`src/rtl/rom_bus_ctrl.sv`:
```
// -----------------------------------------------------------------------------
// rom_bus_ctrl
//   CPU-side access controller in front of a synchronous (1-clock registered
//   read) boot ROM. Decodes the 6502 address bus, drives the ROM CS_N/OE_N/A
//   pins, holds the CPU with RDY low while a ROM read is in flight, captures
//   the ROM byte into a CPU-facing register and pulses ACK for one cycle.
//
//   Access timeline (edge e0 = accepting edge, W = WAIT_STATES):
//     e0           IDLE   -> STROBE  ROM_A latched, strobes/RDY go low
//     e1           STROBE -> WAIT/CAPT  ROM registers mem[ROM_A]
//     e1..e1+W     WAIT   (W cycles)
//     e2+W         CAPT   -> DONE    CPU_DO <= ROM_DO, strobes/RDY high, ACK high
//     e3+W         DONE   -> IDLE    CPU samples ACK here
//   An accepted write goes IDLE -> DONE directly (ACK sampled one edge later).
//
// Ports
//   CLK       in   1           system clock, posedge
//   RESET_N   in   1           asynchronous active-low reset
//   CPU_A     in   16          CPU address
//   CPU_RW    in   1           1 = read, 0 = write
//   CPU_REQ   in   1           access request level
//   CPU_DO    out  DATA_WIDTH  registered read data
//   CPU_ACK   out  1           one-cycle completion pulse
//   CPU_RDY   out  1           low while a ROM read is in progress
//   HIT       out  1           combinational window decode of CPU_A
//   ROM_A     out  ADDR_WIDTH  registered ROM address
//   ROM_CS_N  out  1           ROM chip select, active low, registered
//   ROM_OE_N  out  1           ROM output enable, active low, registered
//   ROM_DO    in   DATA_WIDTH  ROM data
//   WR_ERR    out  1           sticky write-to-ROM flag
//   ERR_ADDR  out  16          address of the first offending write
//
// Configuration
//   ROM_BUS_CTRL_WRERR_EN  defined: accepted writes set WR_ERR (sticky) and the
//                          first one records its address in ERR_ADDR.
//                          undefined: WR_ERR / ERR_ADDR tied to zero.
//   WAIT_STATES is limited to 0..15 (4-bit hold counter).
// -----------------------------------------------------------------------------
module rom_bus_ctrl #(
  parameter int          ADDR_WIDTH  = 14,
  parameter int          DATA_WIDTH  = 8,
  parameter logic [15:0] BASE_ADDR   = 16'hC000,
  parameter int          WAIT_STATES = 0
) (
  input  logic                  CLK,
  input  logic                  RESET_N,
  input  logic [15:0]           CPU_A,
  input  logic                  CPU_RW,
  input  logic                  CPU_REQ,
  output logic [DATA_WIDTH-1:0] CPU_DO,
  output logic                  CPU_ACK,
  output logic                  CPU_RDY,
  output logic                  HIT,
  output logic [ADDR_WIDTH-1:0] ROM_A,
  output logic                  ROM_CS_N,
  output logic                  ROM_OE_N,
  input  logic [DATA_WIDTH-1:0] ROM_DO,
  output logic                  WR_ERR,
  output logic [15:0]           ERR_ADDR
);

  typedef enum logic [2:0] {
    IDLE   = 3'd0,
    STROBE = 3'd1,
    WAIT   = 3'd2,
    CAPT   = 3'd3,
    DONE   = 3'd4
  } state_t;

  // Counter reload value; guarded so WAIT_STATES == 0 never underflows.
  localparam logic [3:0] WS_LOAD = (WAIT_STATES > 0) ? 4'(WAIT_STATES - 1) : 4'd0;

  state_t                state_q, state_d;
  logic [3:0]            cnt_q, cnt_d;
  logic [ADDR_WIDTH-1:0] rom_a_q, rom_a_d;
  logic [DATA_WIDTH-1:0] do_q, do_d;
  logic                  ack_q, rdy_q, cs_n_q, oe_n_q;
  logic                  busy_d;

  // Window decode: upper address bits against the aligned base.
  assign HIT = (CPU_A[15:ADDR_WIDTH] == BASE_ADDR[15:ADDR_WIDTH]);

  // Next-state, hold counter, address latch and read-data capture.
  always_comb begin
    state_d = state_q;
    cnt_d   = cnt_q;
    rom_a_d = rom_a_q;
    do_d    = do_q;
    case (state_q)
      IDLE: begin
        if (CPU_REQ && HIT) begin
          if (CPU_RW) begin
            state_d = STROBE;
            rom_a_d = CPU_A[ADDR_WIDTH-1:0];
          end else begin
            // Writes to ROM complete without touching the ROM pins.
            state_d = DONE;
          end
        end else begin
          state_d = IDLE;
        end
      end
      STROBE: begin
        if (WAIT_STATES > 0) begin
          state_d = WAIT;
          cnt_d   = WS_LOAD;
        end else begin
          state_d = CAPT;
        end
      end
      WAIT: begin
        if (cnt_q == 4'd0) begin
          state_d = CAPT;
        end else begin
          cnt_d = cnt_q - 4'd1;
        end
      end
      CAPT: begin
        // ROM output was registered at the STROBE exit edge and is still
        // enabled here, so it is safe to capture on this exit edge.
        do_d    = ROM_DO;
        state_d = DONE;
      end
      DONE: begin
        // REQ deliberately ignored: the next access starts from IDLE.
        state_d = IDLE;
      end
      default: begin
        state_d = IDLE;
      end
    endcase
  end

  // Strobes and RDY are registered from the next state so they change on the
  // same edge as the state register.
  assign busy_d = (state_d == STROBE) || (state_d == WAIT) || (state_d == CAPT);

  // State, datapath and registered pin outputs.
  always_ff @(posedge CLK or negedge RESET_N) begin
    if (!RESET_N) begin
      state_q <= IDLE;
      cnt_q   <= 4'd0;
      rom_a_q <= '0;
      do_q    <= '0;
      ack_q   <= 1'b0;
      rdy_q   <= 1'b1;
      cs_n_q  <= 1'b1;
      oe_n_q  <= 1'b1;
    end else begin
      state_q <= state_d;
      cnt_q   <= cnt_d;
      rom_a_q <= rom_a_d;
      do_q    <= do_d;
      ack_q   <= (state_d == DONE);
      rdy_q   <= ~busy_d;
      cs_n_q  <= ~busy_d;
      oe_n_q  <= ~busy_d;
    end
  end

  assign CPU_DO   = do_q;
  assign CPU_ACK  = ack_q;
  assign CPU_RDY  = rdy_q;
  assign ROM_A    = rom_a_q;
  assign ROM_CS_N = cs_n_q;
  assign ROM_OE_N = oe_n_q;

`ifdef ROM_BUS_CTRL_WRERR_EN
  logic        wr_err_q, wr_err_d;
  logic [15:0] err_addr_q, err_addr_d;
  logic        wr_accept_s;

  assign wr_accept_s = (state_q == IDLE) && CPU_REQ && HIT && !CPU_RW;

  // Sticky error flag; only the first offending address is kept.
  always_comb begin
    wr_err_d   = wr_err_q;
    err_addr_d = err_addr_q;
    if (wr_accept_s) begin
      wr_err_d = 1'b1;
      if (!wr_err_q) begin
        err_addr_d = CPU_A;
      end else begin
        err_addr_d = err_addr_q;
      end
    end else begin
      wr_err_d = wr_err_q;
    end
  end

  // Error flag and address registers.
  always_ff @(posedge CLK or negedge RESET_N) begin
    if (!RESET_N) begin
      wr_err_q   <= 1'b0;
      err_addr_q <= 16'h0000;
    end else begin
      wr_err_q   <= wr_err_d;
      err_addr_q <= err_addr_d;
    end
  end

  assign WR_ERR   = wr_err_q;
  assign ERR_ADDR = err_addr_q;
`else
  assign WR_ERR   = 1'b0;
  assign ERR_ADDR = 16'h0000;
`endif

endmodule
```
`config.mk`:
```
export PLATFORM = asap7
export DESIGN_NAME = rom_bus_ctrl
export DESIGN_NICKNAME = d
export VERILOG_FILES = /design/src/rtl/rom_bus_ctrl.sv
export SDC_FILE = /design/constraint.sdc
export NUM_CORES = 1
export LEC_CHECK = 0
export BUFFER_PORTS_ARGS = -buffer_cell BUFx2_ASAP7_75t_R
export CORE_MARGIN = 1
export CORE_UTILIZATION = 40
export CORNER = TC
export CTS_CLUSTER_DIAMETER = 25
export DETAILED_ROUTE_END_ITERATION = 10
export GPL_TIMING_DRIVEN = 0
export PLACE_DENSITY = 0.69
export SETUP_SLACK_MARGIN = 30.0
export SLEW_MARGIN = 20
export SYNTH_ARGS = -nofsm -noshare
export SYNTH_HDL_FRONTEND = slang
export SYNTH_SLANG_ARGS = --single-unit
```
`constraint.sdc`:
```
# times in ps, capacitances in fF
create_clock -name CLK -period 360 [get_ports CLK]
set_input_delay 18 -clock CLK [delete_from_list [all_inputs] [get_ports CLK]]
set_output_delay 18 -clock CLK [all_outputs]
set_load 2 [all_outputs]
```
### Word level (Yosys, flattened, before mapping)

Cells that the tools add are included.
Widths: inputs -> output; s select.

| storage, ports and cells | value |
|---|---|
| register bits | 31 |
| input port bits | 28 |
| output and inout bits | 44 |

| operators by class | value |
|---|---|
| $add $sub $neg | 1 |
| eq/ne operators | 8 |
| muxes and demuxes | 4 |
| bitwise gates (word level) | 2 |
| reduce and logical (&&, ||, !) cells | 7 |

Operators with widths:

| operator | count |
|---|---|
| $eq 3x2->1 const B | 4 |
| $pmux 3 s4 | 1 |
| $mux 3 | 3 |
| $eq 3x1->1 const B | 2 |
| $logic_not 4->1 | 1 |
| $sub 4x1->4 const B | 1 |
| $eq 3x3->1 const B | 1 |
| $logic_not 3->1 | 1 |
| $reduce_and 3->1 | 1 |
| $eq 2x2->1 const B | 1 |
| $logic_or 1x1->1 | 2 |
| $not 1->1 | 2 |
| $reduce_and 2->1 | 1 |
| $logic_and 1x1->1 | 1 |

### Logic depth before layout (Yosys ltp)

Gate-level depths: netlist (run 1).

| logic depth | value |
|---|---|
| word-level depth | 8 |
| depth in mapped cells | 5 |
| mapped depth without buffers | 4 |

### Worst setup path before layout (run 1)

Ideal clock, no wire load.

| timing | value |
|---|---|
| kind | register to register |
| from | register state_q[1] |
| to | register rom_a_q[0] (netlist: ROM_A[0]) |
| setup time | 8.4 ps |
| arrival | 207.5 ps |
| data required time | 351.6 ps |
| path slack | 144.1 ps |
| cell stages (with the launch flop) | 6 |
| path buffers | 1 |
| clock period less this slack | 215.9 ps |
| cell sequence | DFFASRHQNx1 -> AND4x1 -> AND3x4 -> BUFx6f -> NOR2x1 -> AO21x2 |

| on the way | value |
|---|---|
| longest elaborated chain between the ends | 2 |

RTL lines:

| item | line | source |
|---|---|---|
| start, declared | 73 | `state_t state_q, state_d;` |
| start signal, assigned | 150 | `state_q <= state_d;` |
| $logic_not 3->1 | 89 | `case (state_q)` |
| $reduce_and 3->1 (no line) | n/a |  |
| end signal, assigned | 152 | `rom_a_q <= rom_a_d;` |
| end, declared | 75 | `logic [ADDR_WIDTH-1:0] rom_a_q, rom_a_d;` |

Every way passes these cells.
A chain may end at the register's enable or synchronous reset.

### Worst setup path in the final report (run 1)

| timing | value |
|---|---|
| from | register state_q[1] |
| to | register rom_a_q[5] (netlist: ROM_A[5]) |

The elaborated chain is that of the path after synthesis.

==> results of run 1 <==
[registers in the layout, summed over array words and instances (netlist names)]
register / cells
ROM_OE_N: 1
state_q: 2
ROM_A: 14
cnt_q: 4
CPU_ACK: 1
CPU_DO: 8
[layer usage]
layer,vias up,GRT usage,part of all wire
M1,659,-,-
M2,777,0.126,0.37
M3,102,0.108,0.45
M4,51,0.0260,0.079
M5,0,0.0414,0.099
M6,0,0,0
M7,-,0,0
[cell type report]
type,instances,area share
tie cells,47,0.0660
flip-flops and latches,30,0.365
repair buffers,78,0.183
well taps,52,0.0487
plain buffers,23,0.0590
multi-input cells,68,0.211
inverters,29,0.0407
clock buffers,8,0.0262
[what timing repair did]
item / 4_1_cts / 5_1_grt
setup buffers: 0 / 0
setup endpoints to repair: 0 / 0
endpoints found under the hold margin: 48 / 1
hold buffers: 23 / 1
[critical path, delay by kind of cell (launching register included)]
family | cells | cell delay [ps]
simple gates | 2 | 80
buf+inv | 1 | 28
flops | 1 | 84
compound gates | 1 | 25
[power by group]
| part | internal, µW | switching (µW) |
|---|---|---|
| logic | 116 | 104 |
| registers | 155 | 29.1 |
| clock network | 37.6 | 31.4 |
| total | 309 | 164 |
[cells by family (layout without fill, tap and decap cells)]
group | Yosys count | after routing | share of synthesized area
simple gates | 38 | 38 | 0.166
other cells | 2 | 47 | 0.00414
buf+inv | 52 | 138 | 0.147
compound gates | 30 | 30 | 0.146
flops | 30 | 30 | 0.538
[through the flow]
| step | area (µm²) | cells | setup WS [ps] | utilization | total power, µW |
|---|---|---|---|---|---|
| final | 31.1 | 335 | 125 | 0.613 | 473 |
| after global routing | 31.1 | 335 | 115 | 0.613 | 494 |
| after CTS | 31.1 | 334 | 126 | 0.611 | 477 |
| after detailed placement | 28.6 | 303 | 131 | 0.562 | 404 |
| after global placement | 28.6 | 303 | 133 | 0.562 | 402 |
| after floorplan | 23.1 | 197 | 144 | - | 337 |
[how the worst max path moves through the flow]
stage          cells past startpoint            startpoint              endpoint  slack, ps
5_1_grt                            4  state_q[1]$_DFF_PN0_  ROM_A[6]$_DFFE_PN0P_        115
2_1_floorplan                      5  state_q[1]$_DFF_PN0_  ROM_A[0]$_DFFE_PN0P_        144
6_report                           4  state_q[1]$_DFF_PN0_  ROM_A[5]$_DFFE_PN0P_        125
4_1_cts                            4  state_q[1]$_DFF_PN0_  ROM_A[5]$_DFFE_PN0P_        126
3_3_place_gp                       4  state_q[1]$_DFF_PN0_  ROM_A[9]$_DFFE_PN0P_        133
3_5_place_dp                       4  state_q[1]$_DFF_PN0_  ROM_A[9]$_DFFE_PN0P_        131
[cell usage in the layout, fill, tap and decap left out]
cell type	instances
BUFx3	1
BUFx10	1
OAI21x1	3
DFFASRHQNx1	30
BUFx6f	2
AOI21x1	1
AO21x1	11
BUFx2	104
AND3x1	1
AND2x2	9
TIEHIx1	30
AND4x1	2
OR4x1	2
NOR2x1	17
OR2x2	2
TIELOx1	17
BUFx8	1
AND3x4	1
NAND2x1	2
AO221x1	1
AOI211x1	1
INVx1	29
AO21x2	10
OA21x2	3
OR3x1	2
==> impl_metrics.py, run 1 <==
metrics = {
    "clock_tree": {
        "clk_pin_slew_ps": 28,
        "clock_path_buffers": 2,
        "cts.sinks": 30,
        "tritoncts": "built",
        "cts_resized": 0,
        "cts-root-buf": "BUFx2",
        "cts_buffers": 5,
        "cts_max_level": 2,
        "clk_latency_ps": 49,
    },
    "die": {
        "rows": 26,
        "coreArea_um2": 50.8,
        "dieHeight_um": 9.27,
        "ios": 72,
        "dieArea_um2": 85.9,
        "start_util": 0.416,
        "dieWidth_um": 9.27,
    },
    "power_and_ir_drop": {
        "vdd_drop_max_mv": 2.64,
        "power_density_nw_per_um2": 15200,
        "power_leakage_uw": 0.0219,
    },
    "worst_setup_path": {
        "critPathSlowestCell": "DFFASRHQNx1",
        "r2r-start": "state_q[1]$_DFF_PN0_",
        "critPathKind": "reg2reg",
        "cp_max_fo": 10,
        "r2r_slack_ps": 125,
        "timing.rr.end": "ROM_A[5]$_DFFE_PN0P_",
        "r2r_cells": 4,
        "crit_path_cell_trace": "AND4x1 -> AND3x4 -> BUFx3 -> AO21x2",
        "end_kind": "flop",
        "crit_path_start_kind": "flop",
        "arrival_ps": 267,
        "cp.required_ps": 392,
        "critical-path-max-stage-delay_ps": 84,
    },
    "layout": {
        "nNetsFinal": 310,
        "fillers": 293,
        "layout-drive-gt1-share": 0.473,
        "syn_to_final_growth_pct": 47.2,
        "antennaDiodeCount": 0,
        "register_area_um2": 11.4,
        "multiInputGateArea_um2": 6.58,
    },
    "placed_design": {
        "place_congestion": 0.522,
        "port_buffers": 54,
        "place_hpwl_um": 308,
    },
    "grt": {
        "grt_max_degree": 31,
        "overflow": 0,
        "grt_pass1_wl_um": 664,
        "track_usage": 0.0606,
        "grt_pass1_vias": 1595,
    },
    "status": {
        "status": "finished clean",
    },
    "synth": {
        "synth_most_common_cell": "DFFASRHQNx1",
        "synth_top_area_frac": 0.538,
        "synth-seq-cells": 30,
        "synth_area_um2": 21.1,
        "syn_inst": 152,
        "synth_seq_area_share": 0.538,
        "ys_types": 23,
        "synth_top_cells_by_count": "30 x DFFASRHQNx1, 29 x INVx1, 20 x BUFx2",
        "synthArstFlopShare": 1.00,
        "yosysTopAreaCell": "DFFASRHQNx1",
        "yosysWarnings": 1,
        "synth_area_leaders": "DFFASRHQNx1 54%, NOR2x1 7.0%, BUFx2 6.9%",
        "avgSynthCellArea_um2": 0.139,
        "synthFlopType": "DFFASRHQNx1",
    },
    "routing": {
        "drtIter0Drc": 24,
        "via_per_inst": 4.74,
        "m3_length_um": 177,
        "wl_um": 394,
        "vias": 1589,
        "drt-m2-wl_um": 146,
        "avgRoutedWirePerCell_um": 1.18,
        "ant_nets": 0,
        "first_pass_iters": 2,
        "drc": 0,
        "wl_m4_um": 31,
    },
    "timing": {
        "fin_crit_sh": 0.652,
        "grt_setup_unrepaired": "no",
        "whs_ps": 1.92,
        "worst_slew_pin_slew_ps": 131,
        "relSlewSlack": 0.591,
        "finalHoldViolCount": 0,
        "fin_crit_ps": 235,
        "fmax_mhz": 4260,
        "fin_skew_ps": 4.32,
        "tns_ps": 0,
        "final_max_slew_viol_count": 0,
        "finalSetupViolCount": 0,
    },
    "worst_hold_path": {
        "min-delay-path-class": "in2async",
    },
    "flow_run": {
        "drv_cap": 0,
    },
}
No activity file was read; power rests on OpenSTA's default activity.
==> inputs of run 2 (changes only) <==
- ABC_AREA: unset -> 1
- PLACE_DENSITY: 0.69 -> 0.7
- clock period: 360 -> 200 ps (I/O delays scaled with it)
==> impl_metrics.py, run 2 <==
metrics = {
    "status": {
        "status": "finished with violations",
        "violations": "setup timing",
    },
    "layout": {
        "nNetsFinal": 378,
        "syn_to_final_growth_pct": 61.2,
        "largest_reg_flops": 14,
        "stdcell_count": 407,
        "register_area_um2": 11.4,
        "fillers": 287,
        "multiInputGateArea_um2": 10.5,
        "layout_common_cells": "120 x BUFx2, 30 x DFFASRHQNx1, 30 x TIEHIx1",
        "layout-drive-gt1-share": 0.538,
        "antennaDiodeCount": 0,
        "final_common_cell": "BUFx2",
    },
    "die": {
        "rows": 28,
        "dieWidth_um": 9.91,
        "dieHeight_um": 9.91,
        "ios": 72,
        "dieArea_um2": 98.2,
        "start_util": 0.423,
        "coreArea_um2": 59.2,
    },
    "worst_setup_path": {
        "r2r_cells": 6,
        "crit_path_start_kind": "flop",
        "critical-path-max-stage-delay_ps": 74,
        "arrival_ps": 242,
        "cp.required_ps": 231,
        "r2r_slack_ps": -11,
        "timing.rr.end": "CPU_DO[0]$_DFFE_PN0P_",
        "crit_path_cell_trace": "BUFx3 -> AND3x1 -> BUFx6f -> BUFx12f -> NOR2x2 -> AO21x1",
        "critPathLaunch": "CPU_ACK$_DFF_PN0_",
        "critPathSlowestCell": "DFFASRHQNx1",
        "critPathKind": "reg2reg",
        "end_kind": "flop",
        "r2r-start": "CPU_ACK$_DFF_PN0_",
        "cp_max_fo": 5,
        "crit_end": "CPU_DO[0]$_DFFE_PN0P_",
    },
    "grt": {
        "grt_pass1_vias": 1966,
        "overflow": 0,
        "track_usage": 0.0676,
        "grt_max_degree": 30,
        "grt_pass1_wl_um": 844,
    },
    "timing": {
        "fin_skew_ps": 4.28,
        "final_max_slew_viol_count": 0,
        "whs_ps": 9.30,
        "finalHoldViolCount": 0,
        "fmax_mhz": 4740,
        "fin_crit_ps": 211,
        "finalSetupViolCount": 25,
        "layout_setup_ws_ps": -11.0,
        "relSlewSlack": 0.604,
        "worst_slew_pin_slew_ps": 127,
        "grt_setup_unrepaired": "yes",
        "fin_crit_sh": 1.05,
    },
    "routing": {
        "vias": 2041,
        "ant_nets": 0,
        "avgRoutedWirePerCell_um": 1.28,
        "via_per_inst": 5.01,
        "drc": 0,
        "wl_um": 519,
        "drtIter0Drc": 28,
        "first_pass_iters": 2,
    },
    "synth": {
        "synth_top_area_frac": 0.455,
        "synthArstFlopShare": 1.00,
        "synth_top_cells_by_count": "30 x DFFASRHQNx1, 29 x INVx1, 19 x BUFx2",
        "ys_types": 22,
        "syn_inst": 176,
        "synth_seq_area_share": 0.455,
        "synth-seq-cells": 30,
        "yosysTopAreaCell": "DFFASRHQNx1",
        "synth_most_common_cell": "DFFASRHQNx1",
        "avgSynthCellArea_um2": 0.142,
        "yosysWarnings": 1,
        "synth_area_um2": 25.0,
        "synthFlopType": "DFFASRHQNx1",
        "synth_area_leaders": "DFFASRHQNx1 45%, NAND3x1 9.6%, OAI21x1 7.0%",
    },
    "power_and_ir_drop": {
        "power_leakage_uw": 0.0315,
        "vdd_drop_max_mv": 5.92,
        "power_uw": 1120,
        "power_density_nw_per_um2": 27800,
    },
    "placed_design": {
        "place_congestion": 0.509,
        "port_buffers": 54,
        "place_hpwl_um": 347,
        "placedCellCount": 331,
        "place_ws_ps": -29.0,
    },
    "clock_tree": {
        "clk_latency_ps": 49,
        "clock_path_buffers": 2,
        "cts.sinks": 30,
        "cts_max_level": 2,
        "tritoncts": "built",
        "clk_pin_slew_ps": 29,
        "cts-root-buf": "BUFx2",
        "cts_buffers": 5,
    },
    "worst_hold_path": {
        "min-delay-path-class": "in2reg",
    },
    "flow_run": {
        "drv_cap": 0,
    },
}
==> run 2: cell types whose count changed after synthesis, moves of 3 or more <==
cell,delta
AND2x2,-3
NOR2x1,-5
BUFx6f,+4
OAI21x1,+12
OA21x2,-3
NAND2x2,+5
NAND3x1,+15
NAND2x1,+14
AO21x2,-9
==> run 2: worst min path at each step <==
stage / from / endpoint / slack (ps) / depth (start not counted)
6_report: CPU_RW / ROM_A[9]$_DFFE_PN0P_ / 9 / 5
5_1_grt: ROM_DO[1] / CPU_DO[1]$_DFFE_PN0P_ / 6 / 4
4_1_cts: RESET_N / ROM_OE_N$_DFF_PN1_ / 8 / 5
3_5_place_dp: ROM_DO[1] / CPU_DO[1]$_DFFE_PN0P_ / 34 / 2
3_3_place_gp: ROM_DO[4] / CPU_DO[4]$_DFFE_PN0P_ / 34 / 2
2_1_floorplan: RESET_N / ROM_OE_N$_DFF_PN1_ / -17 / 0
==> run 2: per-layer routing <==
| layer | GRT usage | wire, µm |
|---|---|---|
| M5 | 0.0388 | 39 |
| M7 | 0 | 0 |
| M2 | 0.123 | 166 |
| M4 | 0.0298 | 50 |
| M6 | 0 | 0 |
| M3 | 0.141 | 262 |
==> run 2: cell type report <==
type / instances / share of cell area
flip-flops and latches: 30 / 0.282
plain buffers: 26 / 0.0618
inverters: 31 / 0.0372
multi-input cells: 87 / 0.259
well taps: 56 / 0.0405
repair buffers: 122 / 0.248
clock buffers: 8 / 0.0202
tie cells: 47 / 0.0510
==> run 2: critical path, delay by kind of cell (launching register included) <==
family,cells,cell delay [ps]
buffers and inverters,3,72
AO/OA/AOI/OAI,1,17
flip-flops,1,74
AND/OR/NAND/NOR,2,27
==> run 2: logic make-up after synthesis <==
family                    Yosys count  synth area share
xor gates and xnor gates            1           0.00641
other                               2           0.00350
AOI/OAI and AO/OA                  27             0.114
buffers and inverters              57             0.150
and+or+nand+nor                    59             0.272
DFF                                30             0.455
==> run 2: repair_timing <==
item / CTS / global route
setup buffers: 11 / 5
hold buffers: 49 / 0
pin swaps: 13 / 7
resized for setup: 29 / 12
setup endpoints to repair: 34 / 42
endpoints found under the hold margin: 51 / 0
gates cloned: 3 / 0
==> run 2: power breakdown <==
part / switching [µW] / total [µW] / internal [µW]
combinational: 333 / 660 / 327
sequential: 45.2 / 333 / 288
clock: 58.7 / 126 / 67.7
==> run 2: stage by stage <==
step           TNS, ps  utilization  area [µm²]
4_1_cts           -176        0.667        39.5
6_report          -168        0.682        40.3
3_5_place_dp      -447        0.553        32.7
3_3_place_gp      -402        0.553        32.7
5_1_grt           -335        0.682        40.3
2_1_floorplan     -192            -        27.2
==> inputs of run 3 (changes only) <==
- PLACE_DENSITY: 0.7 -> 0.67
- clock period: 200 -> 246 ps (I/O delays scaled with it)
==> impl_metrics.py, run 3 (synthesized netlist as in run 2, its figures left out) <==
metrics = {
    "power_and_ir_drop": {
        "seq_power_share": 0.347,
        "switching_share": 0.410,
        "pwr-share-comb": 0.558,
        "vdd_drop_max_mv": 4.59,
        "p_int_uw": 458,
        "power_density_nw_per_um2": 21100,
        "pwr-share-clk": 0.095,
        "p_sw_uw": 319,
        "power_leakage_uw": 0.0256,
        "power_uw": 778,
    },
    "die": {
        "dieArea_um2": 98.2,
        "ios": 72,
        "dieHeight_um": 9.91,
        "start_util": 0.423,
        "rows": 28,
        "coreArea_um2": 59.2,
        "dieWidth_um": 9.91,
    },
    "clock_tree": {
        "cts_buffers": 5,
        "cts_max_level": 2,
        "tritoncts": "built",
        "cts.sinks": 30,
        "clock_path_buffers": 2,
        "clk_pin_slew_ps": 27,
        "clk_latency_ps": 49,
        "cts-root-buf": "BUFx2",
    },
    "worst_setup_path": {
        "crit_path_cell_trace": "NAND2x2 -> NOR2x2 -> NAND2x2 -> BUFx4f -> OAI21x1 -> NAND2x1",
        "critPathKind": "reg2reg",
        "cp_max_fo": 4,
        "timing.rr.end": "ROM_A[13]$_DFFE_PN0P_",
        "r2r-start": "CPU_ACK$_DFF_PN0_",
        "cpMostUsedCell": "NAND2x2",
        "critical-path-max-stage-delay_ps": 75,
        "cp_top_family": "simple AND/OR/NAND/NOR gates",
        "critPathSlowestCell": "DFFASRHQNx1",
        "arrival_ps": 249,
        "cp.required_ps": 278,
        "path_buf_inv": 1,
        "r2r_slack_ps": 29,
        "end_kind": "flop",
        "r2r_cells": 6,
        "crit_path_start_kind": "flop",
    },
    "timing": {
        "fin_skew_ps": 3.90,
        "worst_slew_pin_slew_ps": 95.9,
        "fin_crit_ps": 217,
        "fin_crit_sh": 0.882,
        "grt_setup_unrepaired": "yes",
        "fmax_mhz": 4610,
        "relSlewSlack": 0.700,
        "tns_ps": 0,
        "whs_ps": 2.86,
        "final_max_slew_viol_count": 0,
        "finalHoldViolCount": 0,
        "finalSetupViolCount": 0,
    },
    "routing": {
        "drtIter0Drc": 14,
        "drc": 0,
        "first_pass_iters": 4,
        "vias": 1883,
        "avgRoutedWirePerCell_um": 1.24,
        "via_per_inst": 4.88,
        "ant_nets": 0,
        "wl_um": 479,
    },
    "flow_run": {
        "drv_cap": 0,
    },
    "layout": {
        "syn_to_final_growth_pct": 47.1,
        "largest_reg_flops": 14,
        "antennaDiodeCount": 0,
        "final_common_cell": "BUFx2",
        "final_util": 0.622,
        "layout-drive-gt1-share": 0.464,
        "nNetsFinal": 358,
        "layout_common_cells": "124 x BUFx2, 30 x DFFASRHQNx1, 30 x TIEHIx1",
    },
    "placed_design": {
        "port_buffers": 54,
        "place_congestion": 0.507,
        "place_hpwl_um": 335,
    },
    "grt": {
        "overflow": 0,
        "grt_max_degree": 22,
        "grt_pass1_vias": 1862,
        "grt_pass1_wl_um": 807,
        "track_usage": 0.0640,
    },
    "worst_hold_path": {
        "min_path_cells": 4,
        "min-delay-path-class": "in2reg",
        "worstHoldStart": "CPU_A[5]",
        "min_to": "ROM_A[5]$_DFFE_PN0P_",
    },
    "status": {
        "status": "finished clean",
    },
}
[run 3: cell types whose count changed in the layout (fill, tap and decap cells not counted)]
| cell | delta |
|---|---|
| NOR2x1 | +8 |
| INVx2 | -5 |
| BUFx8 | -1 |
| AND3x4 | -1 |
| BUFx2 | +4 |
| BUFx12f | -3 |
| BUFx3 | -16 |
| BUFx6f | -4 |
| NOR2x2 | -8 |
| INVx3 | -1 |
| INVx1 | +6 |
| AND3x1 | +1 |
| BUFx10 | -1 |
[run 3: area by class of cell]
class / count / area (µm²)
tie cells: 47 / 2.06
inverters: 31 / 1.40
fillers: 354 / 22.4
flip-flops and latches: 30 / 11.4
clock buffers: 7 / 0.510
repair buffers: 102 / 7.61
multi-input cells: 87 / 9.87
well taps: 56 / 1.63
plain buffers: 26 / 2.35
[run 3: power by group through the flow]
stage	Sequential (µW)	Clock, µW	Combinational [µW]
2_1_floorplan	271	0	312
4_1_cts	269	75.6	438
5_1_grt	274	80.0	457
6_report	270	73.9	434
3_5_place_dp	274	0	413
3_3_place_gp	274	0	410
[run 3: tightest hold or removal path, stage by stage]
cell and delay, ps:
BUFx2 15, BUFx2 19, NAND3x1 16, NAND2x2 8
[run 3: per-stage QoR]
step / instances / setup slack [ps] / cell area (µm²)
6_report: 386 / 29.1 / 36.8
5_1_grt: 386 / 20.3 / 36.8
4_1_cts: 386 / 25.4 / 36.7
3_5_place_dp: 331 / 15.1 / 32.6
3_3_place_gp: 331 / 17.4 / 32.6
2_1_floorplan: 221 / 29.5 / 27.0
[run 3: worst max-delay path by stage]
stage,startpoint,to,depth (start not counted)
after floorplan,CPU_ACK$_DFF_PN0_,ROM_A[3]$_DFFE_PN0P_,6
after global placement,CPU_ACK$_DFF_PN0_,ROM_A[5]$_DFFE_PN0P_,6
after detailed placement,CPU_ACK$_DFF_PN0_,ROM_A[4]$_DFFE_PN0P_,6
after CTS,CPU_ACK$_DFF_PN0_,cnt_q[2]$_DFFE_PN0P_,5
after global routing,state_q[0]$_DFF_PN0_,ROM_A[5]$_DFFE_PN0P_,6
final,CPU_ACK$_DFF_PN0_,ROM_A[13]$_DFFE_PN0P_,6
[run 3: layer usage]
layer,global-route usage,wire (µm)
M7,0,0
M6,0,0
M5,0.0349,33
M4,0.0327,57
M3,0.127,223
M2,0.120,165
[run 3: repair_timing]
item / CTS / global route
pin swaps: 2 / 11
gates resized for setup: 2 / 2
setup buffers: 3 / 0
cloned: 1 / 0
endpoints found under the hold margin: 51 / 0
hold buffers: 44 / 0
setup endpoints to repair: 16 / 19
